==> src/rtl/clause_feeder_if.sv <==
// Clause feeder bundle: storage load port, sweep controls and the clause issue bus.
// out_sweep_count exists only when CLAUSE_FEEDER_SWEEP_COUNTER_EN is defined.
interface clause_feeder_if #(
  parameter int unsigned BIT_WIDTH = 16,
  parameter int unsigned NUM_VARS  = 4,
  parameter int unsigned IDX_WIDTH = 4
);
  localparam int unsigned W = BIT_WIDTH * NUM_VARS;

  logic               in_load_valid;
  logic [W-1:0]       in_load_clause;
  logic               out_load_ready;
  logic               in_clear;
  logic               in_start;
  logic               in_continuous;
  logic               in_stop;
  logic               in_clause_done;
  logic [W-1:0]       out_clause_coefficients;
  logic               out_write_enable;
  logic [IDX_WIDTH:0] out_clause_index;
  logic [IDX_WIDTH:0] out_clause_count;
  logic               out_sweep_done;
  logic               out_busy;
`ifdef CLAUSE_FEEDER_SWEEP_COUNTER_EN
  logic [15:0]        out_sweep_count;
`endif

  modport master (
    output in_load_valid, in_load_clause, in_clear, in_start, in_continuous, in_stop,
           in_clause_done,
    input  out_load_ready, out_clause_coefficients, out_write_enable, out_clause_index,
           out_clause_count, out_sweep_done, out_busy
`ifdef CLAUSE_FEEDER_SWEEP_COUNTER_EN
    , input out_sweep_count
`endif
  );

  modport slave (
    input  in_load_valid, in_load_clause, in_clear, in_start, in_continuous, in_stop,
           in_clause_done,
    output out_load_ready, out_clause_coefficients, out_write_enable, out_clause_index,
           out_clause_count, out_sweep_done, out_busy
`ifdef CLAUSE_FEEDER_SWEEP_COUNTER_EN
    , output out_sweep_count
`endif
  );
endinterface

==> src/rtl/clause_feeder.sv <==
// Stores clause words and issues them one at a time, waiting for the evaluator between issues.
// Optional saturating sweep counter enabled by CLAUSE_FEEDER_SWEEP_COUNTER_EN.
module clause_feeder #(
  parameter int unsigned BIT_WIDTH   = 16,
  parameter int unsigned NUM_VARS    = 4,
  parameter int unsigned MAX_CLAUSES = 16,
  parameter int unsigned IDX_WIDTH   = 4
) (
  input logic            in_clk,
  input logic            in_reset,
  clause_feeder_if.slave bus
);
  localparam int unsigned W    = BIT_WIDTH * NUM_VARS;
  localparam int unsigned CntW = IDX_WIDTH + 1;
  localparam logic [CntW-1:0] MaxCount = CntW'(MAX_CLAUSES);

  typedef enum logic [1:0] {
    StIdle,
    StIssue,
    StWaitDone
  } state_e;

  state_e          r_state, w_state_d;
  logic [CntW-1:0] r_count, w_count_d;
  logic [CntW-1:0] r_index, w_index_d;
  logic            r_continuous, w_continuous_d;
  logic [W-1:0]    r_coeff, w_coeff_d;
  logic            r_write_enable, w_write_enable_d;
  logic            r_sweep_done, w_sweep_done_d;
  logic            r_load_ready, w_load_ready_d;
  logic            r_busy, w_busy_d;
  logic            w_mem_write;
  logic            w_clear_take;
  logic            w_last;

  logic [W-1:0]    r_mem [MAX_CLAUSES];

  assign w_last = (r_index == (r_count - CntW'(1)));

  always_comb begin
    w_state_d        = r_state;
    w_count_d        = r_count;
    w_index_d        = r_index;
    w_continuous_d   = r_continuous;
    w_write_enable_d = 1'b0;
    w_sweep_done_d   = 1'b0;
    w_mem_write      = 1'b0;
    w_clear_take     = 1'b0;

    unique case (r_state)
      StIdle: begin
        // Start outranks clear and load; a start with nothing stored is a no-op.
        if (bus.in_start) begin
          if (r_count != '0) begin
            w_state_d        = StIssue;
            w_continuous_d   = bus.in_continuous;
            w_index_d        = '0;
            w_write_enable_d = 1'b1;
          end
        end else if (bus.in_clear) begin
          w_clear_take = 1'b1;
          w_count_d    = '0;
        end else if (bus.in_load_valid && r_load_ready) begin
          w_mem_write = 1'b1;
          w_count_d   = r_count + CntW'(1);
        end
      end

      StIssue: begin
        w_index_d = r_index;
        if (bus.in_stop) begin
          w_state_d = StIdle;
          w_index_d = '0;
        end else begin
          w_state_d = StWaitDone;
        end
      end

      StWaitDone: begin
        if (bus.in_stop) begin
          w_state_d = StIdle;
          w_index_d = '0;
        end else if (bus.in_clause_done) begin
          if (w_last) begin
            w_sweep_done_d = 1'b1;
            w_index_d      = '0;
            if (r_continuous) begin
              w_state_d        = StIssue;
              w_write_enable_d = 1'b1;
            end else begin
              w_state_d = StIdle;
            end
          end else begin
            w_index_d        = r_index + CntW'(1);
            w_state_d        = StIssue;
            w_write_enable_d = 1'b1;
          end
        end
      end

      default: begin
        w_state_d = StIdle;
        w_index_d = '0;
      end
    endcase

    // The coefficient register only changes on an issue, so it holds through WAIT_DONE.
    w_coeff_d      = w_write_enable_d ? r_mem[w_index_d[IDX_WIDTH-1:0]] : r_coeff;
    w_busy_d       = (w_state_d != StIdle);
    w_load_ready_d = (w_state_d == StIdle) && (w_count_d < MaxCount);
  end

  always_ff @(posedge in_clk) begin
    if (in_reset) begin
      r_state        <= StIdle;
      r_count        <= '0;
      r_index        <= '0;
      r_continuous   <= 1'b0;
      r_coeff        <= '0;
      r_write_enable <= 1'b0;
      r_sweep_done   <= 1'b0;
      r_load_ready   <= 1'b0;
      r_busy         <= 1'b0;
    end else begin
      r_state        <= w_state_d;
      r_count        <= w_count_d;
      r_index        <= w_index_d;
      r_continuous   <= w_continuous_d;
      r_coeff        <= w_coeff_d;
      r_write_enable <= w_write_enable_d;
      r_sweep_done   <= w_sweep_done_d;
      r_load_ready   <= w_load_ready_d;
      r_busy         <= w_busy_d;
    end
  end

  // Clause storage keeps its contents across reset; only the count is cleared.
  always_ff @(posedge in_clk) begin
    if (w_mem_write) begin
      r_mem[r_count[IDX_WIDTH-1:0]] <= bus.in_load_clause;
    end
  end

  assign bus.out_load_ready          = r_load_ready;
  assign bus.out_clause_coefficients = r_coeff;
  assign bus.out_write_enable        = r_write_enable;
  assign bus.out_clause_index        = r_index;
  assign bus.out_clause_count        = r_count;
  assign bus.out_sweep_done          = r_sweep_done;
  assign bus.out_busy                = r_busy;

`ifdef CLAUSE_FEEDER_SWEEP_COUNTER_EN
  logic [15:0] r_sweep_count;

  always_ff @(posedge in_clk) begin
    if (in_reset) begin
      r_sweep_count <= '0;
    end else if (w_clear_take) begin
      r_sweep_count <= '0;
    end else if (w_sweep_done_d && (r_sweep_count != 16'hFFFF)) begin
      r_sweep_count <= r_sweep_count + 16'd1;
    end
  end

  assign bus.out_sweep_count = r_sweep_count;
`endif

endmodule
==> src/flat_wrapper.sv <==
// flat-port wrapper written by rule: the top's interface ports become plain ports
module clause_feeder_flat 
#(
  parameter int unsigned BIT_WIDTH   = 16,
  parameter int unsigned NUM_VARS    = 4,
  parameter int unsigned MAX_CLAUSES = 16,
  parameter int unsigned IDX_WIDTH   = 4
)
  (in_clk, in_reset, bus_in_load_valid, bus_in_load_clause, bus_in_clear, bus_in_start, bus_in_continuous, bus_in_stop, bus_in_clause_done, bus_out_load_ready, bus_out_clause_coefficients, bus_out_write_enable, bus_out_clause_index, bus_out_clause_count, bus_out_sweep_done, bus_out_busy);
  clause_feeder_if #(.BIT_WIDTH(BIT_WIDTH), .NUM_VARS(NUM_VARS), .IDX_WIDTH(IDX_WIDTH)) bus_i ();
  input logic in_clk;
  input logic in_reset;
  input wire logic [$bits(bus_i.in_load_valid)-1:0] bus_in_load_valid;
  input wire logic [$bits(bus_i.in_load_clause)-1:0] bus_in_load_clause;
  input wire logic [$bits(bus_i.in_clear)-1:0] bus_in_clear;
  input wire logic [$bits(bus_i.in_start)-1:0] bus_in_start;
  input wire logic [$bits(bus_i.in_continuous)-1:0] bus_in_continuous;
  input wire logic [$bits(bus_i.in_stop)-1:0] bus_in_stop;
  input wire logic [$bits(bus_i.in_clause_done)-1:0] bus_in_clause_done;
  output wire logic [$bits(bus_i.out_load_ready)-1:0] bus_out_load_ready;
  output wire logic [$bits(bus_i.out_clause_coefficients)-1:0] bus_out_clause_coefficients;
  output wire logic [$bits(bus_i.out_write_enable)-1:0] bus_out_write_enable;
  output wire logic [$bits(bus_i.out_clause_index)-1:0] bus_out_clause_index;
  output wire logic [$bits(bus_i.out_clause_count)-1:0] bus_out_clause_count;
  output wire logic [$bits(bus_i.out_sweep_done)-1:0] bus_out_sweep_done;
  output wire logic [$bits(bus_i.out_busy)-1:0] bus_out_busy;
  assign bus_i.in_load_valid = bus_in_load_valid;
  assign bus_i.in_load_clause = bus_in_load_clause;
  assign bus_i.in_clear = bus_in_clear;
  assign bus_i.in_start = bus_in_start;
  assign bus_i.in_continuous = bus_in_continuous;
  assign bus_i.in_stop = bus_in_stop;
  assign bus_i.in_clause_done = bus_in_clause_done;
  assign bus_out_load_ready = bus_i.out_load_ready;
  assign bus_out_clause_coefficients = bus_i.out_clause_coefficients;
  assign bus_out_write_enable = bus_i.out_write_enable;
  assign bus_out_clause_index = bus_i.out_clause_index;
  assign bus_out_clause_count = bus_i.out_clause_count;
  assign bus_out_sweep_done = bus_i.out_sweep_done;
  assign bus_out_busy = bus_i.out_busy;
  clause_feeder #(.BIT_WIDTH(BIT_WIDTH), .NUM_VARS(NUM_VARS), .MAX_CLAUSES(MAX_CLAUSES), .IDX_WIDTH(IDX_WIDTH)) u_core (.in_clk(in_clk), .in_reset(in_reset), .bus(bus_i));
endmodule
==> config.mk <==
export PLATFORM = ihp-sg13g2
export DESIGN_NAME = clause_feeder_flat
export DESIGN_NICKNAME = d
export VERILOG_FILES = /design/src/rtl/clause_feeder_if.sv /design/src/rtl/clause_feeder.sv /design/src/flat_wrapper.sv
export SDC_FILE = /design/constraint.sdc
export NUM_CORES = 1
export LEC_CHECK = 0
export CORE_MARGIN = 18
export CORE_UTILIZATION = 65
export CTS_CLUSTER_DIAMETER = 60
export DETAILED_ROUTE_END_ITERATION = 12
export DONT_BUFFER_PORTS = 1
export MAX_ROUTING_LAYER = Metal4
export PLACE_DENSITY = 0.85
export REMOVE_ABC_BUFFERS = 1
export SKIP_LAST_GASP = 1
export SLEW_MARGIN = 15
export SYNTH_ARGS = -nofsm -noshare
export SYNTH_HDL_FRONTEND = slang
export SYNTH_SLANG_ARGS = --single-unit
==> constraint.sdc <==
create_clock -name in_clk -period 3.1 [get_ports in_clk]
set_input_delay 0.62 -clock in_clk [delete_from_list [all_inputs] [get_ports in_clk]]
set_output_delay 0.62 -clock in_clk [all_outputs]
set_load 0.005 [all_outputs]
## Word-level counts from Yosys, hierarchy flattened

Memory sizes are Yosys's and may differ from the RTL's. A register that Yosys moved wholly into a read port is not among the register bits.
Index checks and enable logic that the tools add are counted.

- Order comparisons: 1
- Reductions and logical operators: 9
- $add $sub $neg: 3
- Bitwise gates (word level): 2
- Mux-type cells: 33
- Eq/ne operators: 7

Operators with widths:

| kind | count |
|---|---|
| 5-bit 2-to-1 mux | 10 |
| 1-bit 2-to-1 mux | 15 |
| 5-bit one-hot mux with 3 select lines | 1 |
| 5-bit by 1-bit adder with 5-bit output (second input constant) | 2 |
| 2-bit 2-to-1 mux | 5 |
| 2-bit one-hot mux with 3 select lines | 1 |
| 5-bit == test | 1 |
| 5-bit less-than comparator (second input constant) | 1 |
| 5-bit nonzero test | 1 |
| 5-bit by 1-bit subtractor with 5-bit output (second input constant) | 1 |
| 2-bit zero test | 2 |
| 2-bit inequality test (second input constant) | 2 |
| 4-bit AND reduction | 1 |
| 4-bit OR reduction | 1 |
| 3-bit inequality test (second input constant) | 1 |
| 3-bit AND reduction | 1 |
| 2-bit by 1-bit == test with 1-bit output (second input constant) | 1 |
| 2-bit == test (second input constant) | 1 |
| 1-bit logical AND | 2 |
| 2-bit by 1-bit inequality test with 1-bit output (second input constant) | 1 |
| 1-bit NOT | 2 |
| 1-bit one-hot mux with 2 select lines | 1 |
| 2-bit nonzero test | 1 |

- Input port bits: 72
- Flip-flop bits (word level): 17
- Output and inout port bits: 78
- Bits in writable memories: 1024
- Memories: 1

Memory list:

| memory | words | width | read ports | clocked after memory_dff | wr ports | RTL line | source |
|---|---|---|---|---|---|---|---|
| u_core.r_mem | 16 | 64 | 1 | 1 | 1 | clause_feeder.sv:36 | `logic [W-1:0] r_mem [MAX_CLAUSES];` |

## Longest topological paths before layout

Gate-level depths: netlist of run 1.

- Depth after elaboration: 8
- Depth in mapped cells: 15
- Depth with buffers taken out: 9

## Worst setup path before layout of run 1

OpenSTA, ideal clock, no wires.

- Path type: input to register
- Start: in bus_in_clause_done
- End: reg u_core.r_coeff[2] (netlist: u_core.bus.out_clause_coefficients[2]), read port of u_core.r_mem
- Stages on the path: 13
- Buffers on the path: 5
- Slack: 1026 ps
- Library setup time: 126 ps
- Arrival: 1948 ps
- Path through: buf_2 nor2b_1 a22oi_1 nand3b_1 buf_4 a22oi_1 buf_8 buf_16 buf_16 mux4_1 a22oi_1 and3_1 o21ai_1

- Longest elaborated chain between the ends: 3
- Elaborated cells on any way between the ends: 6
- Those cells by class: 6 x mux

RTL lines:

| item | RTL line | source |
|---|---|---|
| start: declaration | flat_wrapper.sv:19 | `input wire logic [$bits(bus_i.in_clause_done)-1:0] bus_in_clause_done;` |
| 5-bit 2-to-1 mux or 1-bit 2-to-1 mux (tied branches) | clause_feeder.sv:83 | `end else if (bus.in_clause_done) begin` |
| 5-bit 2-to-1 mux or 1-bit 2-to-1 mux (tied branches) | clause_feeder.sv:80 | `if (bus.in_stop) begin` |
| 5-bit one-hot mux with 3 select lines or 1-bit one-hot mux with 2 select lines (tied branches) | clause_feeder.sv:50 | `unique case (r_state)` |
| end: declaration | clause_feeder.sv:27 | `logic [W-1:0] r_coeff, w_coeff_d;` |

Parallel ways exist; a longest one is shown, timed or not. The select of a mux whose other input is x is not followed.
A chain may end at the register's enable or synchronous reset.

## Worst setup path in the final report of run 1

- Start: reg u_core.r_count[2] (netlist: u_core.bus.out_clause_count[2])
- End: reg u_core.r_coeff[36] (netlist: u_core.bus.out_clause_coefficients[36]), read port of u_core.r_mem

- Longest elaborated chain between the ends: 6
- Elaborated cells on any way between the ends: 15
- Those cells by class: 1 x add/sub; 1 x eq/ne; 12 x mux; 1 x reduce/logical

RTL lines:

| item | RTL line | source |
|---|---|---|
| start: declaration | clause_feeder.sv:24 | `logic [CntW-1:0] r_count, w_count_d;` |
| start signal: assignment | clause_feeder.sv:126 | `r_count <= w_count_d;` |
| 5-bit by 1-bit subtractor with 5-bit output | clause_feeder.sv:38 | `assign w_last = (r_index == (r_count - CntW'(1)));` |
| 5-bit == test | clause_feeder.sv:38 |  |
| 5-bit 2-to-1 mux or 1-bit 2-to-1 mux (tied branches) | clause_feeder.sv:84 | `if (w_last) begin` |
| 5-bit 2-to-1 mux or 1-bit 2-to-1 mux (tied branches) | clause_feeder.sv:83 |  |
| 5-bit 2-to-1 mux or 1-bit 2-to-1 mux (tied branches) | clause_feeder.sv:80 |  |
| 5-bit one-hot mux with 3 select lines or 1-bit one-hot mux with 2 select lines (tied branches) | clause_feeder.sv:50 |  |

Parallel ways exist; a longest one is shown, timed or not. The select of a mux whose other input is x is not followed.

==> results.sh, run 1 <==
export IMPL_synthToLayoutAreaGrowth_pct=15.0
export IMPL_fmaxAchievable_ghz=0.359
export IMPL_min_to="u_core.r_continuous$_SDFFE_PP0P_"
export IMPL_pre_cts_slack_ns=0.253
export IMPL_synth_seq_area_share_pct=55.6
export IMPL_worstPathCellList="buf_2 > xnor2_1 > a21oi_1 > or4_1 > buf_1 > nand4_1 > nand3_1 > nor2_1 > buf_2 > buf_1 > nand2b_1 > nand4_1 > o21ai_1"
export IMPL_post_cts_setup_buffer_count=0
export IMPL_dieArea_sq_um=179000
export IMPL_reg2reg_from="u_core.bus.out_clause_count[2]$_SDFFE_PP0P_"
export IMPL_netlist_area_sq_um=97200
export IMPL_wl_um=187000
export IMPL_cp_num_buf_inv=4
export IMPL_final_util_pct=75.1
export IMPL_status="finished, violations left"
export IMPL_htree_levels=5
export IMPL_synth_avg_cell_area_sq_um=24.3
export IMPL_fin_skew_ns=0.00942
export IMPL_port_buffer_count=0
export IMPL_crit_required_ns=3.38
export IMPL_ys_ff_latch=1104
export IMPL_final_common_cell="mux2_1"
export IMPL_fin_crit_sh_pct=90.0
export IMPL_drv_fanout=1
export IMPL_slew_headroom_pct=71.5
export IMPL_setup_ws_ns=0.312
export IMPL_final_cell_area_sq_um=112000
export IMPL_multi_input_area_sq_um=35600
export IMPL_grt_ovfl_total=0
export IMPL_cap_viol_max_count=0
export IMPL_whs_path_depth=1
export IMPL_rr_endpoint="u_core.bus.out_clause_coefficients[36]$_SDFFE_PP0P_"
export IMPL_path_clk_slew_ns=0.02
export IMPL_grt_total_usage_pct=18.3
export IMPL_setup_viol=0
export IMPL_rr_worst_depth=13
export IMPL_num_vias=34400
export IMPL_grt_pass1_vias=36000
export IMPL_path_delay_family="simple AND/OR/NAND/NOR gates"
export IMPL_synth_ff_type="dfrbpq_1"
export IMPL_instances_no_fill=5393
export IMPL_hold_buffers=0
export IMPL_p_per_area_nw_per_um2=314
export IMPL_dp_cells=5159
export IMPL_pin_count=150
export IMPL_place_area_sq_um=102000
export IMPL_tightestPinTransition_ns=0.715
export IMPL_fin_crit_ns=2.79
export IMPL_nNetsFinal=5426
export IMPL_hold_violations=0
export IMPL_die_x_um=423
export IMPL_end_kind="flop"
export IMPL_layout_drive_gt1_share_pct=6.17
export IMPL_min_path_type="input port to flop"
export IMPL_die_y_um=423
export IMPL_antenna_found_initial=1
export IMPL_drcViolationCount=0
export IMPL_root_buffer="buf_16"
export IMPL_cts_tree="built"
export IMPL_antenna_left=0
export IMPL_clock_path_buffers=4
export IMPL_grt_max_degree=17
export IMPL_dr_first_iter_drc_count=2109
export IMPL_syn_inst=3996
export IMPL_grt_pass1_wl_um=281000
export IMPL_violations="max-fanout violations"
export IMPL_initial_core_util_pct=65.3
export IMPL_crit_type="flop to flop"
export IMPL_startpoint_type="flop"
export IMPL_nFillCells=5499
export IMPL_gp_congestion=0.572
export IMPL_reg2reg_slack_ns=0.31
export IMPL_dp_hpwl_um=132000
export IMPL_ctsResizeCount=0
export IMPL_yosys_warnings=1
export IMPL_min_from="in_reset"
export IMPL_slowest_stage="nor2_1"
export IMPL_tap_cells=0
export IMPL_max_stage_delay_ns=0.48
export IMPL_slew_violations=0
export IMPL_avgRoutedWirePerCell_um=34.6
export IMPL_seqCellArea_sq_um=54100
export IMPL_vias_per_cell=6.37
export IMPL_rsz0062_at_grt="false"
export IMPL_mostFrequentLayoutCells="mux2_1 (1,214), dfrbpq_1 (1,104), tiehi (1,104), buf_1 (422), o21ai_1 (260)"
export IMPL_arrival_ns=3.07
export IMPL_clock_latency_ns=0.41
export IMPL_firstDrtPassIters=6
export IMPL_peakVddDrop_mv=5.82
export IMPL_p_leak_nw=3200
export IMPL_cts_buffers=193
export IMPL_coreArea_sq_um=149000
export IMPL_cts_sinks=1104
export IMPL_antenna_cells=0
export IMPL_yosysUniqueCellTypes=36
export IMPL_cp_max_fo=8
export IMPL_cp_depth=13
export IMPL_row_count=102
==> power by group <==
group          switching [mW]  internal (mW)
combinational           0.407          0.408
sequential              0.106           19.7
clock                    4.58           9.92
==> cell families after synthesis <==
kind of cell / share of synthesized area (%)
AOI/OAI and AO/OA: 5.39
xor gates and xnor gates: 0.164
buffers and inverters: 7.70
DFF: 55.6
muxes: 25.2
other: 0.00747
and+or+nand+nor: 5.86
==> cell type report <==
class | count | share of cell area, %
sequential | 1104 | 48.4
multi-input combinational | 2417 | 31.9
clock buffer | 213 | 8.56
tie | 1104 | 7.16
timing repair buffer | 522 | 3.87
clock inverter | 21 | 0.127
inverter | 12 | 0.0584
==> cell usage after synthesis, types with 3 or more instances <==
master    number  area, sq um
buf_4        103         1500
nor2_1       205         1490
a21oi_1        7         63.5
xor2_1         4         58.1
nand3_1       13          118
mux4_1        66         2510
a221oi_1     190         2760
mux2_1      1214        22000
buf_1        159         1150
nor2b_1      199         1810
a22oi_1        4         43.4
buf_8         94         2220
o21ai_1      260         2360
inv_1         12         65.3
nor2_2         3         32.7
and2_1         3         27.2
buf_2         62          562
nand4_1       66          719
nor3_1        10         90.7
buf_16        44         2000
xnor2_1        7          102
nand2b_1      69          626
nand2_1       81          588
dfrbpq_1    1104        54100
==> sequential cells by signal, summed over array words and instances, names as in the netlist <==
name and flops:
u_core.bus.out_busy 1, u_core.bus.out_clause_coefficients 64, u_core.bus.out_clause_count 5, u_core.bus.out_clause_index 5, u_core.bus.out_load_ready 1, u_core.bus.out_sweep_done 1, u_core.r_continuous 1, u_core.r_mem 1024
u_core.r_state 2
==> per-stage QoR <==
step	TNS, ns	total power [mW]	hold WS [ns]
floorplan	-1217.24	20.5	0.270
global placement	0	20.7	0.291
detailed placement	0	20.7	0.298
CTS	0	35.0	0.190
global route	0	35.7	0.184
finish	0	35.1	0.267
==> how the worst max path moves through the flow <==
stage | startpoint | endpoint
floorplan | bus_in_stop | u_core.bus.out_clause_coefficients[2]$_SDFFE_PP0P_
global placement | bus_in_stop | u_core.bus.out_clause_coefficients[16]$_SDFFE_PP0P_
detailed placement | bus_in_stop | u_core.bus.out_clause_coefficients[16]$_SDFFE_PP0P_
finish | u_core.bus.out_clause_count[2]$_SDFFE_PP0P_ | u_core.bus.out_clause_coefficients[36]$_SDFFE_PP0P_
CTS | u_core.bus.out_clause_count[2]$_SDFFE_PP0P_ | u_core.bus.out_clause_coefficients[16]$_SDFFE_PP0P_
global route | u_core.bus.out_clause_count[2]$_SDFFE_PP0P_ | u_core.bus.out_clause_coefficients[52]$_SDFFE_PP0P_
==> routing by layer <==
layer   global-route usage (%)  vias up  part of all wire [%]  wire length, um
Metal5                       -        -                     0                0
Metal4                   0.834        0                   4.5             8460
Metal3                    21.0     1217                    44            81300
Metal2                    32.5    16200                    52            96900
Metal1                       -    16900                     -                -
No activity file was read; power rests on OpenSTA's default activity.
==> run 2: changes to the inputs <==
Settings changed: CORE_ASPECT_RATIO set to 2, MAX_ROUTING_LAYER Metal4 to unset.
==> run 2 against run 1 <==
The run still ends with max-fanout violations unresolved. Sequential share of layout area grew 0.25 points. Die area up 0.94%. First-iteration DRC count grew 12%. Clock-buffer cell count decreased by 16. Non-clock buffer count grew 6. Cell count is 0.57% lower. Clock power shrank 6%. Critical endpoint is now u_core.bus.out_clause_coefficients[53]$_SDFFE_PP0P_. Largest power group unchanged. Highest routed layer is now Metal5.
==> results.sh, run 2 (synthesis gave the netlist of run 1 again) <==
export IMPL_status="finished, violations left"
export IMPL_violations="max-fanout violations"
export IMPL_crit_type="flop to flop"
export IMPL_grt_pass1_vias=35300
export IMPL_multi_input_area_sq_um=35600
export IMPL_fmaxAchievable_ghz=0.357
export IMPL_ctsResizeCount=0
export IMPL_slowest_stage="a22oi_1"
export IMPL_port_buffer_count=0
export IMPL_grt_pass1_wl_um=282000
export IMPL_gp_congestion=0.467
export IMPL_clock_latency_ns=0.42
export IMPL_fin_crit_ns=2.80
export IMPL_slew_violations=0
export IMPL_worstPathCellList="buf_1 > xnor2_1 > a21oi_1 > or4_1 > a22oi_1 > buf_8 > buf_8 > buf_2 > buf_1 > nor2_1 > o21ai_1 > nand4_1 > o21ai_1"
export IMPL_antenna_left=0
export IMPL_pre_cts_slack_ns=0.193
export IMPL_power_mw=34.2
export IMPL_whs_ns=0.280
export IMPL_cts_tree="built"
export IMPL_setup_ws_ns=0.297
export IMPL_pin_count=150
export IMPL_drv_fanout=1
export IMPL_dp_hpwl_um=139000
export IMPL_arrival_ns=3.07
export IMPL_instances_no_fill=5362
export IMPL_dieArea_sq_um=180000
export IMPL_cts_sinks=1104
export IMPL_vias_per_cell=6.53
export IMPL_die_x_um=309
export IMPL_htree_levels=5
export IMPL_initial_core_util_pct=65.4
export IMPL_p_leak_nw=3190
export IMPL_grt_total_usage_pct=13.6
export IMPL_nNetsFinal=5426
export IMPL_end_kind="flop"
export IMPL_post_cts_setup_buffer_count=0
export IMPL_hold_buffers=0
export IMPL_slew_headroom_pct=74.0
export IMPL_avgRoutedWirePerCell_um=35.6
export IMPL_largest_reg_flops=1024
export IMPL_p_per_area_nw_per_um2=308
export IMPL_final_common_cell="mux2_1"
export IMPL_cap_viol_max_count=0
export IMPL_mostFrequentLayoutCells="mux2_1 (1,214), dfrbpq_1 (1,104), tiehi (1,104), buf_1 (396), o21ai_1 (260)"
export IMPL_row_count=144
export IMPL_crit_required_ns=3.37
export IMPL_setup_viol=0
export IMPL_grt_ovfl_total=0
export IMPL_hold_violations=0
export IMPL_peakVddDrop_mv=10.0
export IMPL_drcViolationCount=0
export IMPL_wl_um=191000
export IMPL_cp_num_buf_inv=5
export IMPL_seqCellArea_sq_um=54100
export IMPL_tightestPinTransition_ns=0.651
export IMPL_coreArea_sq_um=149000
export IMPL_tap_cells=0
export IMPL_cts_buffers=187
export IMPL_max_stage_delay_ns=0.51
export IMPL_nFillCells=5591
export IMPL_min_path_type="input port to flop"
export IMPL_fin_skew_ns=0.0314
export IMPL_dp_cells=5165
export IMPL_num_vias=35000
export IMPL_fin_crit_sh_pct=90.4
export IMPL_die_y_um=583
export IMPL_root_buffer="buf_16"
export IMPL_rsz0062_at_grt="false"
export IMPL_layout_drive_gt1_share_pct=6.34
export IMPL_antenna_cells=0
export IMPL_path_delay_family="buffers and inverters"
export IMPL_antenna_found_initial=0
export IMPL_startpoint_type="flop"
export IMPL_dr_first_iter_drc_count=2353
export IMPL_synthToLayoutAreaGrowth_pct=14.5
export IMPL_path_clk_slew_ns=0.02
export IMPL_cp_max_fo=8
export IMPL_clock_path_buffers=4
export IMPL_firstDrtPassIters=5
export IMPL_grt_max_degree=17
==> run 2: cell type report <==
class | instances | area share (%)
repair buffers | 528 | 4.08
flip-flops and latches | 1104 | 48.6
tie cells | 1104 | 7.20
inverters | 12 | 0.0587
multi-input cells | 2417 | 32.0
clock buffers | 197 | 8.03
==> run 2: metal layers <==
| layer | routed length (um) | part of all wire (%) | GRT usage (%) |
|---|---|---|---|
| Metal2 | 104000 | 54 | 35.7 |
| Metal3 | 74100 | 39 | 18.9 |
| Metal4 | 12700 | 6.7 | 1.34 |
| Metal5 | 146 | 0.076 | 0 |
==> run 2: per-stage QoR <==
| stage | area [sq um] | TNS (ns) | util, % |
|---|---|---|---|
| 6_report | 111000 | 0 | 74.8 |
| 5_1_grt | 111000 | 0 | 74.8 |
| 4_1_cts | 111000 | 0 | 74.8 |
| 3_5_place_dp | 102000 | 0 | 68.8 |
| 3_3_place_gp | 102000 | 0 | 68.8 |
| 2_1_floorplan | 97800 | -1217.24 | - |
==> run 2: final timing paths <==
kind	startpoint	to	slack (ns)	depth (start not counted)
setup reg to reg	u_core.bus.out_clause_count[2]$_SDFFE_PP0P_	u_core.bus.out_clause_coefficients[53]$_SDFFE_PP0P_	0.30	13
hold reg to reg	u_core.bus.out_clause_coefficients[21]$_SDFFE_PP0P_	u_core.bus.out_clause_coefficients[21]$_SDFFE_PP0P_	0.30	2
hold / removal	in_reset	u_core.bus.out_clause_index[0]$_SDFF_PP0_	0.28	1
setup / recovery	u_core.bus.out_clause_count[2]$_SDFFE_PP0P_	u_core.bus.out_clause_coefficients[53]$_SDFFE_PP0P_	0.30	13
==> run 2: power by group <==
part	switching [mW]	internal, mW	total, mW
Sequential	0.109	19.7	19.8
Clock	4.40	9.24	13.6
Combinational	0.397	0.410	0.808
Total	4.91	29.3	34.2
==> run 3: changes to the inputs <==
Settings changed: CORE_UTILIZATION 65 to 30, PLACE_DENSITY 0.85 to unset, PLACE_DENSITY_LB_ADDON set to 0.05, SKIP_CTS_REPAIR_TIMING set to 1.
==> run 3 against run 2 <==
Design area is 0.71% higher. Die area up 100%. Sequential share of layout area decreased by 0.34 points. Sequential power about the same. Largest power group unchanged. Global-route usage shrank 5.6 points. First-iteration DRC count shrank 35%. Register-to-register slack better by 0.04 ns. Critical path depth grew 4. The flow still finishes with violations (max-fanout violations). Combinational power is essentially flat.
==> results.sh, run 3 (synthesis gave the netlist of run 1 again) <==
export IMPL_status="finished, violations left"
export IMPL_violations="max-fanout violations"
export IMPL_vias_per_cell=5.99
export IMPL_gp_congestion=0.458
export IMPL_setup_viol=0
export IMPL_rsz0062_at_grt="false"
export IMPL_grt_max_degree=17
export IMPL_clock_path_buffers=4
export IMPL_antenna_left=0
export IMPL_final_common_cell="mux2_1"
export IMPL_path_delay_family="buffers and inverters"
export IMPL_largest_reg_flops=1024
export IMPL_cp_max_fo=8
export IMPL_num_vias=32500
export IMPL_hold_violations=0
export IMPL_grt_pass1_vias=35500
export IMPL_mostFrequentLayoutCells="mux2_1 (1,214), dfrbpq_1 (1,104), tiehi (1,104), buf_1 (391), o21ai_1 (260)"
export IMPL_cp_depth=17
export IMPL_p_per_area_nw_per_um2=313
export IMPL_grt_pass1_wl_um=322000
export IMPL_die_x_um=439
export IMPL_p_leak_nw=13800
export IMPL_firstDrtPassIters=5
export IMPL_gr_usage_metal4_pct=0
export IMPL_nNetsFinal=5456
export IMPL_htree_levels=5
export IMPL_layout_drive_gt1_share_pct=7.25
export IMPL_worstPathCellList="buf_2 > nor2_2 > a21oi_1 > or4_1 > buf_1 > a22oi_1 > buf_8 > buf_8 > buf_8 > buf_2 > buf_1 > buf_1 > mux2_1 > nor2_1 > o21ai_1 > nand4_1 > o21ai_1"
export IMPL_tap_cells=0
export IMPL_port_buffer_count=0
export IMPL_slew_headroom_pct=78.7
export IMPL_final_util_pct=34.8
export IMPL_grt_use_metal3_pct=12.3
export IMPL_arrival_ns=3.02
export IMPL_die_y_um=841
export IMPL_dieArea_sq_um=369000
export IMPL_end_kind="flop"
export IMPL_initial_core_util_pct=30.2
export IMPL_fin_crit_sh_pct=89.1
export IMPL_dr_first_iter_drc_count=1518
export IMPL_fmaxAchievable_ghz=0.362
export IMPL_rr_worst_depth=17
export IMPL_dp_hpwl_um=173000
export IMPL_startpoint_type="flop"
export IMPL_slew_violations=0
export IMPL_cap_viol_max_count=0
export IMPL_peakVddDrop_mv=5.99
export IMPL_fin_crit_ns=2.76
export IMPL_fin_skew_ns=0.00994
export IMPL_avgRoutedWirePerCell_um=42.6
export IMPL_wl_um=231000
export IMPL_crit_type="flop to flop"
export IMPL_grtUsagemetal2_pct=20.2
export IMPL_cts_tree="built"
export IMPL_cp_num_buf_inv=8
export IMPL_grt_total_usage_pct=7.96
export IMPL_tightestPinTransition_ns=0.534
export IMPL_clock_latency_ns=0.40
export IMPL_coreArea_sq_um=322000
export IMPL_drv_fanout=1
export IMPL_metal3_length_um=97900
export IMPL_pin_count=150
export IMPL_path_clk_slew_ns=0.02
export IMPL_root_buffer="buf_16"
export IMPL_max_stage_delay_ns=0.25
export IMPL_nFillCells=20100
export IMPL_grt_ovfl_total=0
export IMPL_whs_path_depth=1
export IMPL_min_path_type="input port to flop"
export IMPL_slowest_stage="or4_1"
export IMPL_whs_ns=0.285
export IMPL_grt_busiest_layer="Metal2"
export IMPL_wl_metal2_um=131000
export IMPL_crit_required_ns=3.35
export IMPL_cts_buffers=184
export IMPL_drcViolationCount=0
export IMPL_route_metal4_wl_um=2140
export IMPL_cts_sinks=1104
export IMPL_row_count=212
export IMPL_antenna_found_initial=4
export IMPL_synthToLayoutAreaGrowth_pct=15.3
[run 3: changes by cell type in the layout (fill, tap and decap cells not counted), sizes merged]
cell / delta
buf: +41
inv: +15
antennanp: +1
[run 3: layer usage]
metal	vias to the layer above	share of wire, %
Metal1	17000	-
Metal2	15100	57
Metal3	289	42
Metal4	2	0.93
Metal5	-	0.0017
[run 3: layout make-up]
class	instances	area, sq um	share of cell area, %
flip-flops and latches	1104	54100	48.3
clock inverters	15	102	0.0907
tie cells	1104	8010	7.15
multi-input cells	2417	35600	31.8
inverters	12	65.3	0.0583
clock buffers	205	9230	8.24
repair buffers	561	4920	4.39
diodes	1	5.44	0.00486
[run 3: stage by stage]
step           setup slack [ns]  total power, mW  cells  TNS [ns]  area [sq um]
2_1_floorplan            -14.57             20.5   4637  -1217.24         97800
3_3_place_gp              0.320             20.7   5197         0        103000
3_5_place_dp             0.0658             20.7   5198         0        103000
4_1_cts                  0.0512             35.2   5418         0        112000
5_1_grt                  0.0447             35.9   5418         0        112000
6_report                  0.338             35.0   5419         0        112000
[run 3: where the power goes]
group          switching, mW  internal [mW]
Clock                   4.90           9.57
Combinational          0.390          0.418
Sequential             0.105           19.7
[run 3: final timing paths]
kind | start | slack [ns] | end
worst min-delay path | in_reset | 0.29 | u_core.r_continuous$_SDFFE_PP0P_
worst max register to register | u_core.bus.out_clause_count[1]$_SDFFE_PP0P_ | 0.34 | u_core.bus.out_clause_coefficients[9]$_SDFFE_PP0P_
worst max-delay path | u_core.bus.out_clause_count[1]$_SDFFE_PP0P_ | 0.34 | u_core.bus.out_clause_coefficients[9]$_SDFFE_PP0P_
worst min register to register | u_core.bus.out_clause_coefficients[17]$_SDFFE_PP0P_ | 0.30 | u_core.bus.out_clause_coefficients[17]$_SDFFE_PP0P_
[run 3: worst reg2reg max path, stage delays in order (launching register included)]
cell and delay [ns]:
dfrbpq_1 0.24, buf_2 0.17, nor2_2 0.09, a21oi_1 0.08
or4_1 0.25, buf_1 0.15, a22oi_1 0.15, buf_8 0.15
buf_8 0.11, buf_8 0.09, buf_2 0.18, buf_1 0.22
buf_1 0.16, mux2_1 0.13, nor2_1 0.04, o21ai_1 0.09
nand4_1 0.19, o21ai_1 0.13
